**src/rtl/seq_pkg.sv**
```systemverilog
// Shared types and encodings for the phase sequencer.
package seq_pkg;

    typedef enum logic {
        RUN  = 1'b0,
        DONE = 1'b1
    } seq_state_t;

    localparam logic DIR_UP       = 1'b0;
    localparam logic DIR_DOWN     = 1'b1;
    localparam logic MODE_WRAP    = 1'b0;
    localparam logic MODE_ONESHOT = 1'b1;

endpackage

```
**src/rtl/phase_sequencer_if.sv**
```systemverilog
// Control and status bundle of the phase sequencer; master drives controls, slave is the sequencer.
interface phase_sequencer_if #(
    parameter int NUM_PHASES = 3,
    parameter int CNT_W      = 4
);
    localparam int PW = $clog2(NUM_PHASES + 1);

    logic             pause;
    logic             restart;
    logic             dir;
    logic             mode;
    logic             load;
    logic [PW-1:0]    load_val;
    logic [PW-1:0]    phase;
    logic             odd;
    logic             even;
    logic             terminal;
    logic             done;
    logic             load_err;
    logic [CNT_W-1:0] passes;

    modport master (
        output pause, restart, dir, mode, load, load_val,
        input  phase, odd, even, terminal, done, load_err, passes
    );

    modport slave (
        input  pause, restart, dir, mode, load, load_val,
        output phase, odd, even, terminal, done, load_err, passes
    );

endinterface

```
**src/rtl/phase_sequencer_dwell_timer.sv**
```systemverilog
// Counts clocks spent in the current phase; expire marks the final clock of the phase.
module dwell_timer #(
    parameter int HOLD = 1
) (
    input  logic clk,
    input  logic rst_n,
    input  logic clr,
    input  logic en,
    output logic expire
);

    if (HOLD == 1) begin : g_single
        // Every clock is the last clock of its phase, so no counter exists.
        logic unused_inputs;
        assign unused_inputs = ^{clk, rst_n, clr, en};
        assign expire = 1'b1;
    end else begin : g_count
        localparam int CW = $clog2(HOLD);
        localparam logic [CW-1:0] LAST = CW'(HOLD - 1);

        logic [CW-1:0] cnt_q, cnt_d;

        always_comb begin
            cnt_d = cnt_q;
            if (clr) begin
                cnt_d = '0;
            end else if (en && cnt_q != LAST) begin
                cnt_d = cnt_q + 1'b1;
            end
        end

        always_ff @(posedge clk or negedge rst_n) begin
            if (!rst_n) begin
                cnt_q <= '0;
            end else begin
                cnt_q <= cnt_d;
            end
        end

        assign expire = (cnt_q == LAST);
    end

endmodule

```
**src/rtl/phase_sequencer.sv**
```systemverilog
// Numbered-phase sequencer with hold, pause, restart, direction, one-shot, load and pass counting.
module phase_sequencer
    import seq_pkg::*;
#(
    parameter int NUM_PHASES = 3,
    parameter int HOLD       = 1,
    parameter int CNT_W      = 4
) (
    input logic               clk,
    input logic               rst_n,
    phase_sequencer_if.slave  bus
);

    localparam int PW = $clog2(NUM_PHASES + 1);
    localparam logic [PW-1:0] PH_FIRST = PW'(1);
    localparam logic [PW-1:0] PH_N     = PW'(NUM_PHASES);

    seq_state_t       state_q, state_d;
    logic [PW-1:0]    phase_q, phase_d;
    logic [CNT_W-1:0] passes_q, passes_d;
    logic             load_err_q, load_err_d;

    logic [PW-1:0] start_ph, last_ph;
    logic          run, load_ok, step_en, at_last, expire, dwell_clr;

    dwell_timer #(.HOLD(HOLD)) u_dwell (
        .clk    (clk),
        .rst_n  (rst_n),
        .clr    (dwell_clr),
        .en     (step_en),
        .expire (expire)
    );

    always_comb begin
        // NOTE: every output gets a default first so no path leaves a value unassigned (no latch).
        state_d    = state_q;
        phase_d    = phase_q;
        passes_d   = passes_q;
        load_err_d = 1'b0;
        dwell_clr  = 1'b0;

        start_ph = (bus.dir == DIR_DOWN) ? PH_N : PH_FIRST;
        last_ph  = (bus.dir == DIR_DOWN) ? PH_FIRST : PH_N;
        run      = (state_q == RUN);
        load_ok  = (bus.load_val != '0) && (bus.load_val <= PH_N);
        step_en  = run && !bus.restart && !bus.load && !bus.pause;
        at_last  = (phase_q == last_ph);

        if (bus.restart) begin
            state_d   = RUN;
            phase_d   = start_ph;
            dwell_clr = 1'b1;
        end else if (bus.load) begin
            if (load_ok) begin
                state_d   = RUN;
                phase_d   = bus.load_val;
                dwell_clr = 1'b1;
            end else begin
                load_err_d = 1'b1;
            end
        end else if (step_en && expire) begin
            dwell_clr = 1'b1;
            if (!at_last) begin
                phase_d = (bus.dir == DIR_DOWN) ? phase_q - 1'b1 : phase_q + 1'b1;
            end else begin
                if (passes_q != '1) passes_d = passes_q + 1'b1;
                if (bus.mode == MODE_WRAP) begin
                    phase_d = start_ph;
                end else begin
                    state_d = DONE;
                    phase_d = '0;
                end
            end
        end
    end

    // NOTE: registers use non-blocking assignments so all flops sample the same pre-edge values.
    always_ff @(posedge clk or negedge rst_n) begin
        if (!rst_n) begin
            state_q    <= RUN;
            phase_q    <= PH_FIRST;
            passes_q   <= '0;
            load_err_q <= 1'b0;
        end else begin
            state_q    <= state_d;
            phase_q    <= phase_d;
            passes_q   <= passes_d;
            load_err_q <= load_err_d;
        end
    end

    // A restart in the last phase still closes the pass, though it is not counted.
    assign bus.terminal = run && at_last &&
                          (bus.restart || (!bus.pause && !bus.load && expire));
    assign bus.phase    = phase_q;
    assign bus.odd      = phase_q[0];
    assign bus.even     = (phase_q != '0) && !phase_q[0];
    assign bus.done     = (state_q == DONE);
    assign bus.load_err = load_err_q;
    assign bus.passes   = passes_q;

endmodule

```
**src/flat_wrapper.sv**
```systemverilog
// flat-port wrapper written by rule: the top's interface ports become plain ports
module phase_sequencer_flat import seq_pkg::*;
#(
    parameter int NUM_PHASES = 3,
    parameter int HOLD       = 1,
    parameter int CNT_W      = 4
)
  (clk, rst_n, bus_pause, bus_restart, bus_dir, bus_mode, bus_load, bus_load_val, bus_phase, bus_odd, bus_even, bus_terminal, bus_done, bus_load_err, bus_passes);
  phase_sequencer_if #(.NUM_PHASES(NUM_PHASES), .CNT_W(CNT_W)) bus_i ();
  input logic clk;
  input logic rst_n;
  input wire logic [$bits(bus_i.pause)-1:0] bus_pause;
  input wire logic [$bits(bus_i.restart)-1:0] bus_restart;
  input wire logic [$bits(bus_i.dir)-1:0] bus_dir;
  input wire logic [$bits(bus_i.mode)-1:0] bus_mode;
  input wire logic [$bits(bus_i.load)-1:0] bus_load;
  input wire logic [$bits(bus_i.load_val)-1:0] bus_load_val;
  output wire logic [$bits(bus_i.phase)-1:0] bus_phase;
  output wire logic [$bits(bus_i.odd)-1:0] bus_odd;
  output wire logic [$bits(bus_i.even)-1:0] bus_even;
  output wire logic [$bits(bus_i.terminal)-1:0] bus_terminal;
  output wire logic [$bits(bus_i.done)-1:0] bus_done;
  output wire logic [$bits(bus_i.load_err)-1:0] bus_load_err;
  output wire logic [$bits(bus_i.passes)-1:0] bus_passes;
  assign bus_i.pause = bus_pause;
  assign bus_i.restart = bus_restart;
  assign bus_i.dir = bus_dir;
  assign bus_i.mode = bus_mode;
  assign bus_i.load = bus_load;
  assign bus_i.load_val = bus_load_val;
  assign bus_phase = bus_i.phase;
  assign bus_odd = bus_i.odd;
  assign bus_even = bus_i.even;
  assign bus_terminal = bus_i.terminal;
  assign bus_done = bus_i.done;
  assign bus_load_err = bus_i.load_err;
  assign bus_passes = bus_i.passes;
  phase_sequencer #(.NUM_PHASES(NUM_PHASES), .HOLD(HOLD), .CNT_W(CNT_W)) u_core (.clk(clk), .rst_n(rst_n), .bus(bus_i));
endmodule
```
**config.mk**
```make
export PLATFORM = ihp-sg13g2
export DESIGN_NAME = phase_sequencer_flat
export DESIGN_NICKNAME = d
export VERILOG_FILES = /design/src/rtl/seq_pkg.sv /design/src/rtl/phase_sequencer_if.sv /design/src/rtl/phase_sequencer_dwell_timer.sv /design/src/rtl/phase_sequencer.sv /design/src/flat_wrapper.sv
export SDC_FILE = /design/constraint.sdc
export NUM_CORES = 1
export LEC_CHECK = 0
export BUFFER_PORTS_ARGS = -buffer_cell sg13g2_buf_2
export CORE_AREA = 18 18 81 84
export DETAILED_ROUTE_END_ITERATION = 10
export DIE_AREA = 0 0 99 102
export GPL_TIMING_DRIVEN = 0
export PLACE_DENSITY = 0.44
export SLEW_MARGIN = 20
export SYNTH_ARGS = -nofsm -noshare
export SYNTH_HDL_FRONTEND = slang
export SYNTH_SLANG_ARGS = --single-unit
```
**constraint.sdc**
```tcl
create_clock -name clk -period 1.7 [get_ports clk]
set_input_delay 0 -clock clk [delete_from_list [all_inputs] [get_ports clk]]
set_output_delay 0 -clock clk [all_outputs]
set_load 0.02 [all_outputs]
```
==> impl_metrics.py, run 1 <==
metrics = {
    "run_status": {
        "run_status": "completed",
    },
    "sta": {
        "fin_setup_tns_ns": 0,
        "period_needed_ns": 1.04,
        "rsz0062_at_grt": "false",
        "setup_violations": 0,
        "slew-limit-headroom_pct": 91.4,
        "max_slew.worst_pin.slew_ns": 0.216,
        "fmax_mhz": 958,
        "hold_viol": 0,
        "drv_slew": 0,
        "finClkSkew_ns": 0.000102,
        "fin_hold_ws_ns": 0.0130,
        "period_share_pct": 61.4,
        "fin_ws_ns": 0.657,
        "drv_fanout": 0,
    },
    "pwr": {
        "p_comb_share_pct": 25.6,
        "p_sw_share_pct": 27.6,
        "seq_power_share_pct": 61.4,
        "powerDensity_nw_per_um2": 548,
        "power_frac_clock_pct": 13.0,
        "p_switching_mw": 0.159,
        "power.total_mw": 0.575,
        "p_leak_nw": 186,
        "internal-power_mw": 0.416,
        "peakVddDrop_uv": 1680,
    },
    "worst_setup_path": {
        "worstSetupEndpointType": "flip-flop",
        "cp-start-kind": "flip-flop",
        "required_ns": 1.74,
        "cp_cell_sequence": "xnor2_1 -> nor4_2 -> nand3_1 -> mux2_1",
        "slowest_stage": "nor4_2",
        "path_class": "reg2reg",
        "crit_arrival_ns": 1.08,
        "cp_max_fo": 6,
        "cp_slowest_stage_delay_ns": 0.25,
    },
    "drt": {
        "wl_um": 1710,
        "dr_total_vias": 433,
        "drt_first_pass_iters": 4,
        "routedWlPerCell_um": 21.9,
        "via_per_inst": 5.55,
        "drtIter0Drc": 52,
        "drtAntennaViolNets": 0,
        "drc": 0,
    },
    "placement": {
        "gp_congestion": 0.514,
        "placed_area_sq_um": 1020,
        "port_buffers": 19,
        "pre_cts_ws_ns": 0.662,
        "dp_cells": 75,
        "hpwl_um": 1380,
    },
    "die": {
        "die_y_um": 102,
        "fp.dieW_um": 99,
        "io_pins": 20,
        "start_util_pct": 21.2,
        "tapCellCount": 0,
        "die_area_sq_um": 10100,
        "core-area_sq_um": 4010,
        "row_count": 17,
    },
    "cts": {
        "cts_sinks": 8,
        "clk_latency_ns": 0.15,
        "post_cts.repair.setup_buffers": 0,
        "clk_path_buf_depth": 2,
        "htreeDepth": 1,
        "ctsResizeCount": 0,
        "cts-hold-fix-buffers": 0,
        "clkTransAtPathRegs_ns": 0.05,
        "cts-root-buf": "buf_2",
        "cts_tree": "built",
        "cts_buffers": 3,
    },
    "logic_synthesis": {
        "syn_inst": 56,
        "ys_types": 21,
        "syn_nets": 65,
        "yosys_warnings": 1,
        "syn_area_per_cell_sq_um": 15.2,
        "ys_ff_latch": 8,
        "yosysSeqAreaShare_pct": 46.1,
        "syn_area_sq_um": 851,
    },
    "grt": {
        "gr-total-overflow": 0,
        "grtUsagemetal2_pct": 6.16,
        "grt_pass1_wl_um": 2770,
        "track_usage_pct": 2.57,
        "grt_max_degree": 9,
        "grt_antenna_before_repair": 0,
        "grt_use_metal4_pct": 0,
        "grt_use_metal3_pct": 4.27,
        "grt_pass1_vias": 455,
        "grt_busiest_layer": "Metal2",
    },
    "finish": {
        "drive_above_1_share_pct": 29.5,
        "syn2layout_area_growth_pct": 23.5,
        "diodes": 0,
        "stdcell_count": 78,
        "fin_nets": 89,
        "design_area_sq_um": 1050,
        "postLayoutCoreUtil_pct": 26.2,
    },
    "min_path": {
        "min_path_type": "in2reg",
    },
    "flow_run": {
        "max_cap_violations": 0,
    },
}
cell families after synthesis:
logic type | synth area share (%)
mux | 2.13
compound gates | 15.1
simple gates | 32.2
xor+xnor | 1.71
flops | 46.1
buf+inv | 2.77
layout make-up:
cell class | count | area [sq um]
clock buffer | 3 | 27.2
inverter | 3 | 16.3
buffer | 1 | 7.26
timing repair buffer | 19 | 172
fill | 292 | 2960
multi-input combinational | 44 | 435
sequential | 8 | 392
cells in the mapped netlist:
| cell type | n | area, sq um |
|---|---|---|
| inv_1 | 3 | 16.3 |
| nor2_1 | 7 | 50.8 |
| mux2_1 | 1 | 18.1 |
| a22oi_1 | 1 | 10.8 |
| or3_1 | 1 | 12.7 |
| xnor2_1 | 1 | 14.5 |
| nor2b_1 | 2 | 18.1 |
| nand2_1 | 1 | 7.26 |
| nand3b_1 | 2 | 25.4 |
| nand2b_1 | 4 | 36.3 |
| nand3_1 | 4 | 36.3 |
| and2_1 | 3 | 27.2 |
| a221oi_1 | 1 | 14.5 |
| o21ai_1 | 3 | 27.2 |
| buf_1 | 1 | 7.26 |
| nand4_1 | 1 | 10.9 |
| a21oi_1 | 7 | 63.5 |
| dfrbpq_1 | 8 | 392 |
| or2_1 | 3 | 27.2 |
| a21o_1 | 1 | 12.7 |
| nor4_2 | 1 | 21.8 |
critical path, delay by kind of cell (launching register included):
family / cells / cell delay (ns)
mux: 1 / 0.15
simple gates: 2 / 0.39
flops: 1 / 0.23
xor+xnor: 1 / 0.17
cell usage in the layout (no fill, tap or decap), drive strengths merged, types with 2 or more instances in the layout:
cell / Yosys / routed
buf: 1 / 23
dfrbpq: 8 / 8
nor2: 7 / 7
a21oi: 7 / 7
nand2b: 4 / 4
nand3: 4 / 4
inv: 3 / 3
or2: 3 / 3
o21ai: 3 / 3
and2: 3 / 3
nor2b: 2 / 2
nand3b: 2 / 2
final timing paths:
kind / from / end / slack, ns / cells after the start
max: u_core.bus.phase[1] / u_core.bus.passes[2] / 0.66 / 4
min: bus_restart / u_core.bus.done / 0.01 / 2
max reg2reg: u_core.bus.phase[1] / u_core.bus.passes[2] / 0.66 / 4
min reg2reg: u_core.bus.passes[3] / u_core.bus.passes[3] / 0.33 / 1
max in group asynchronous: rst_n / u_core.bus.done / 1.58 / 1
min in group asynchronous: rst_n / u_core.bus.passes[2] / 0.10 / 1
layer usage:
metal	part of all wire [%]	routed length, um
Metal5	0	0
Metal2	48	812
Metal3	52	885
Metal4	0.53	9
power groups by stage:
stage	sequential (mW)	combinational [mW]	clock, mW
2_1_floorplan	0.374	0.0630	0
5_1_grt	0.361	0.163	0.0884
3_3_place_gp	0.359	0.149	0
6_report	0.353	0.147	0.0747
3_5_place_dp	0.358	0.148	0
4_1_cts	0.354	0.148	0.0784
flip-flops by register name, indices dropped and copies added (netlist names):
name	count
u_core.bus.load_err	1
u_core.bus.phase	2
u_core.bus.done	1
u_core.bus.passes	4
No activity file was read; power rests on OpenSTA's default activity.
==> inputs of run 2 (changes only) <==
Clock period 1.7 ns to 1 ns, I/O delays scaled along.
==> impl_metrics.py, run 2 (same netlist as run 1, synthesis figures left out) <==
metrics = {
    "run_status": {
        "run_status": "completed",
    },
    "sta": {
        "period_needed_ns": 0.921,
        "max_slew.worst_pin.slew_ns": 0.185,
        "setup_violations": 0,
        "hold_viol": 0,
        "drv_slew": 0,
        "fin_hold_ws_ns": 0.0240,
        "finClkSkew_ns": 0.00255,
        "rsz0062_at_grt": "true",
        "fmax_mhz": 1090,
        "slew-limit-headroom_pct": 92.6,
        "drv_fanout": 0,
        "period_share_pct": 92.1,
    },
    "finish": {
        "diodes": 0,
        "syn2layout_area_growth_pct": 30.3,
        "fin_nets": 96,
        "postLayoutCoreUtil_pct": 27.6,
        "mostFrequentLayoutCells": "buf_2, a21oi_1, buf_1, dfrbpq_1, nor2_1",
        "stdcell_count": 85,
        "layout_commonest_cell": "buf_2",
        "drive_above_1_share_pct": 30.6,
        "largest_reg_flops": 4,
    },
    "drt": {
        "drtAntennaViolNets": 0,
        "drtIter0Drc": 54,
        "dr_total_vias": 463,
        "drc": 0,
        "routedWlPerCell_um": 21.8,
        "wl_um": 1850,
        "via_per_inst": 5.45,
        "drt_first_pass_iters": 3,
    },
    "cts": {
        "cts_tree": "built",
        "htreeDepth": 1,
        "cts-root-buf": "buf_2",
        "cts_buffers": 3,
        "cts_sinks": 8,
        "clk_path_buf_depth": 2,
        "clkTransAtPathRegs_ns": 0.05,
        "clk_latency_ns": 0.15,
    },
    "worst_setup_path": {
        "path_class": "reg2reg",
        "cp_max_fo": 5,
        "required_ns": 1.04,
        "cp-start-kind": "flip-flop",
        "ff2ff_setup_slack_ns": 0.08,
        "worstSetupEndpointType": "flip-flop",
        "crit_arrival_ns": 0.96,
    },
    "pwr": {
        "p_switching_mw": 0.280,
        "p_comb_share_pct": 26.9,
        "power_frac_clock_pct": 12.5,
        "p_leak_nw": 184,
        "seq_power_share_pct": 60.6,
        "peakVddDrop_uv": 3180,
        "internal-power_mw": 0.721,
        "p_sw_share_pct": 27.9,
        "powerDensity_nw_per_um2": 902,
    },
    "die": {
        "row_count": 17,
        "io_pins": 20,
        "die_area_sq_um": 10100,
        "fp.dieW_um": 99,
        "die_y_um": 102,
        "core-area_sq_um": 4010,
        "tapCellCount": 0,
        "start_util_pct": 21.2,
    },
    "grt": {
        "grt_pass1_vias": 502,
        "track_usage_pct": 2.71,
        "grt_pass1_wl_um": 2990,
        "gr-total-overflow": 0,
        "grt_max_degree": 9,
        "grt_antenna_before_repair": 0,
    },
    "placement": {
        "dp_cells": 75,
        "port_buffers": 19,
        "hpwl_um": 1390,
        "gp_congestion": 0.526,
    },
    "flow_run": {
        "max_cap_violations": 0,
    },
    "min_path": {
        "min_path_type": "in2reg",
    },
}
run 2: cell types whose count changed in the layout (fill, tap and decap cells not counted), sizes merged:
cell,change
buf,+7
run 2: power groups by stage:
| stage | registers, mW | logic, mW | clock network, mW |
|---|---|---|---|
| after CTS | 0.606 | 0.258 | 0.129 |
| after floorplan | 0.636 | 0.107 | 0 |
| after detailed placement | 0.610 | 0.252 | 0 |
| after global placement | 0.609 | 0.254 | 0 |
| after global routing | 0.620 | 0.302 | 0.144 |
| final | 0.606 | 0.269 | 0.125 |
run 2: final timing paths:
kind                                         to                 start  cells after the start
setup / recovery           u_core.bus.passes[1]   u_core.bus.phase[1]                      5
setup reg to reg           u_core.bus.passes[1]   u_core.bus.phase[1]                      5
hold / removal                  u_core.bus.done           bus_restart                      2
hold reg to reg            u_core.bus.passes[3]  u_core.bus.passes[3]                      1
min in group asynchronous  u_core.bus.passes[2]                 rst_n                      1
max in group asynchronous       u_core.bus.done                 rst_n                      1
run 2: timing repair:
action,4_1_cts,5_1_grt
pin swaps,2,2
resized for setup,1,1
endpoints found under the setup margin,1,6
hold buffers,0,0
setup buffers,2,5
run 2: final cells by class:
| cell class | instances | area (sq um) |
|---|---|---|
| multi-input cells | 44 | 439 |
| inverters | 3 | 16.3 |
| repair buffers | 26 | 225 |
| flip-flops and latches | 8 | 394 |
| clock buffers | 3 | 27.2 |
| plain buffers | 1 | 7.26 |
| fillers | 290 | 2900 |
run 2: worst max-delay path: stages (launching register included):
cell and delay [ns]:
dfrbpq_2 0.21, xnor2_1 0.16, nor4_2 0.16, buf_2 0.13, and2_1 0.10, a21oi_1 0.05
run 2: per-stage QoR:
stage                TNS, ns  power [mW]  setup WS (ns)  cell area [sq um]
floorplan                  0       0.743         0.0396                851
global placement    -0.00328       0.863       -0.00328               1020
detailed placement  -0.00356       0.862       -0.00356               1020
CTS                        0       0.992         0.0172               1070
global route         -0.0284        1.07        -0.0102               1110
finish                     0        1.00         0.0790               1110
run 2: layer usage:
layer	track usage [%]	up-vias	wire length, um
Metal1	-	259	-
Metal2	6.02	204	943
Metal3	4.91	0	905
Metal4	0	0	0
Metal5	0	-	0
==> inputs of run 3 (changes only) <==
Settings changed: CELL_PAD_IN_SITES_DETAIL_PLACEMENT set to 0, CELL_PAD_IN_SITES_GLOBAL_PLACEMENT set to 1, PLACE_DENSITY 0.44 to 0.54.
==> impl_metrics.py, run 3 (same netlist as run 1, synthesis figures left out) <==
metrics = {
    "finish": {
        "stdcell_count": 84,
        "design_area_sq_um": 1100,
        "drive_above_1_share_pct": 29.8,
        "largest_reg_flops": 4,
        "mostFrequentLayoutCells": "buf_2, nor2_1, a21oi_1, dfrbpq_1, buf_1",
        "diodes": 0,
        "syn2layout_area_growth_pct": 29.0,
        "layout_commonest_cell": "buf_2",
        "fin_nets": 95,
    },
    "sta": {
        "drv_fanout": 0,
        "slew-limit-headroom_pct": 93.2,
        "max_slew.worst_pin.slew_ns": 0.170,
        "finClkSkew_ns": 0.000690,
        "fmax_mhz": 1080,
        "drv_slew": 0,
        "fin_ws_ns": 0.0727,
        "setup_violations": 0,
        "period_needed_ns": 0.927,
        "period_share_pct": 92.7,
        "hold_viol": 0,
        "rsz0062_at_grt": "false",
    },
    "cts": {
        "cts_buffers": 3,
        "clkTransAtPathRegs_ns": 0.04,
        "htreeDepth": 1,
        "clk_path_buf_depth": 2,
        "cts_tree": "built",
        "cts_sinks": 8,
        "cts-root-buf": "buf_2",
        "clk_latency_ns": 0.15,
    },
    "worst_setup_path": {
        "worstSetupEndpointType": "flip-flop",
        "cp_cell_sequence": "or2_1 -> nor4_2 -> buf_2 -> and2_1 -> a21oi_1",
        "required_ns": 1.04,
        "crit_arrival_ns": 0.96,
        "cp-start-kind": "flip-flop",
        "cp_top_family": "simple AND/OR/NAND/NOR gates",
        "cp_max_fo": 5,
        "crit_buf_inv": 1,
        "path_class": "reg2reg",
        "cp_slowest_stage_delay_ns": 0.21,
        "slowest_stage": "dfrbpq_1",
    },
    "placement": {
        "pre_cts_ws_ns": -0.0129,
        "hpwl_um": 1400,
        "port_buffers": 19,
        "placed_area_sq_um": 1020,
        "gp_congestion": 0.508,
        "dp_cells": 75,
    },
    "min_path": {
        "min_path_type": "in2reg",
    },
    "die": {
        "io_pins": 20,
        "fp.dieW_um": 99,
        "tapCellCount": 0,
        "core-area_sq_um": 4010,
        "die_area_sq_um": 10100,
        "row_count": 17,
        "start_util_pct": 21.2,
        "die_y_um": 102,
    },
    "pwr": {
        "p_leak_nw": 184,
        "power.total_mw": 0.986,
        "peakVddDrop_uv": 2690,
        "powerDensity_nw_per_um2": 898,
    },
    "drt": {
        "wl_um": 1770,
        "wl_metal2_um": 912,
        "drc": 0,
        "routedWlPerCell_um": 21.0,
        "via_per_inst": 5.48,
        "drtIter0Drc": 32,
        "top_layer": "Metal4",
        "metal3_length_um": 822,
        "drtAntennaViolNets": 0,
        "drt_first_pass_iters": 4,
        "dr_total_vias": 460,
        "dr_wl_metal4_um": 32,
    },
    "grt": {
        "gr-total-overflow": 0,
        "grt_antenna_before_repair": 0,
        "grt_pass1_vias": 462,
        "grt_max_degree": 9,
        "grt_pass1_wl_um": 2850,
        "track_usage_pct": 2.64,
    },
    "run_status": {
        "run_status": "completed",
    },
    "flow_run": {
        "max_cap_violations": 0,
    },
}
## run 3: cell types whose count changed in the layout (fill, tap and decap cells not counted), sizes merged
cell,previous run,this run
buf,30,29
## run 3: final cells by class
class	count	area, sq um
plain buffers	1	7.26
clock buffers	3	27.2
fillers	291	2910
inverters	3	16.3
multi-input cells	44	435
flip-flops and latches	8	394
repair buffers	25	218
## run 3: worst paths after layout
kind	from	end	slack, ns	cells past startpoint
worst max-delay path	u_core.bus.done	u_core.bus.passes[0]	0.07	5
worst min-delay path	bus_restart	u_core.bus.done	0.02	2
worst min register to register	u_core.bus.phase[1]	u_core.bus.phase[1]	0.33	2
min in group asynchronous	rst_n	u_core.bus.passes[1]	0.10	1
worst max register to register	u_core.bus.done	u_core.bus.passes[0]	0.07	5
max in group asynchronous	rst_n	u_core.bus.done	0.88	1
## run 3: what timing repair did
action	CTS	global route
cloned	0	0
gates resized for setup	1	1
endpoints found under the setup margin	1	4
pin swaps	2	2
setup buffers	3	3
hold buffers	0	0
## run 3: per-layer routing
metal / GRT usage (%) / vias up
Metal5: 0 / -
Metal2: 6.68 / 194
Metal3: 4.12 / 10
Metal1: - / 256
Metal4: 0 / 0
## run 3: report_power, final
group | internal, mW | switching (mW)
registers | 0.538 | 0.0657
clock network | 0.0591 | 0.0622
logic | 0.122 | 0.140
total | 0.718 | 0.268
## run 3: stage by stage
stage,utilization [%],TNS [ns],hold slack (ns)
2_1_floorplan,-,0,0.0558
3_3_place_gp,25.5,-0.00868,0.178
3_5_place_dp,25.5,-0.0129,0.171
4_1_cts,26.8,0,0.0104
5_1_grt,27.4,0,0.0207
6_report,27.4,0,0.0192
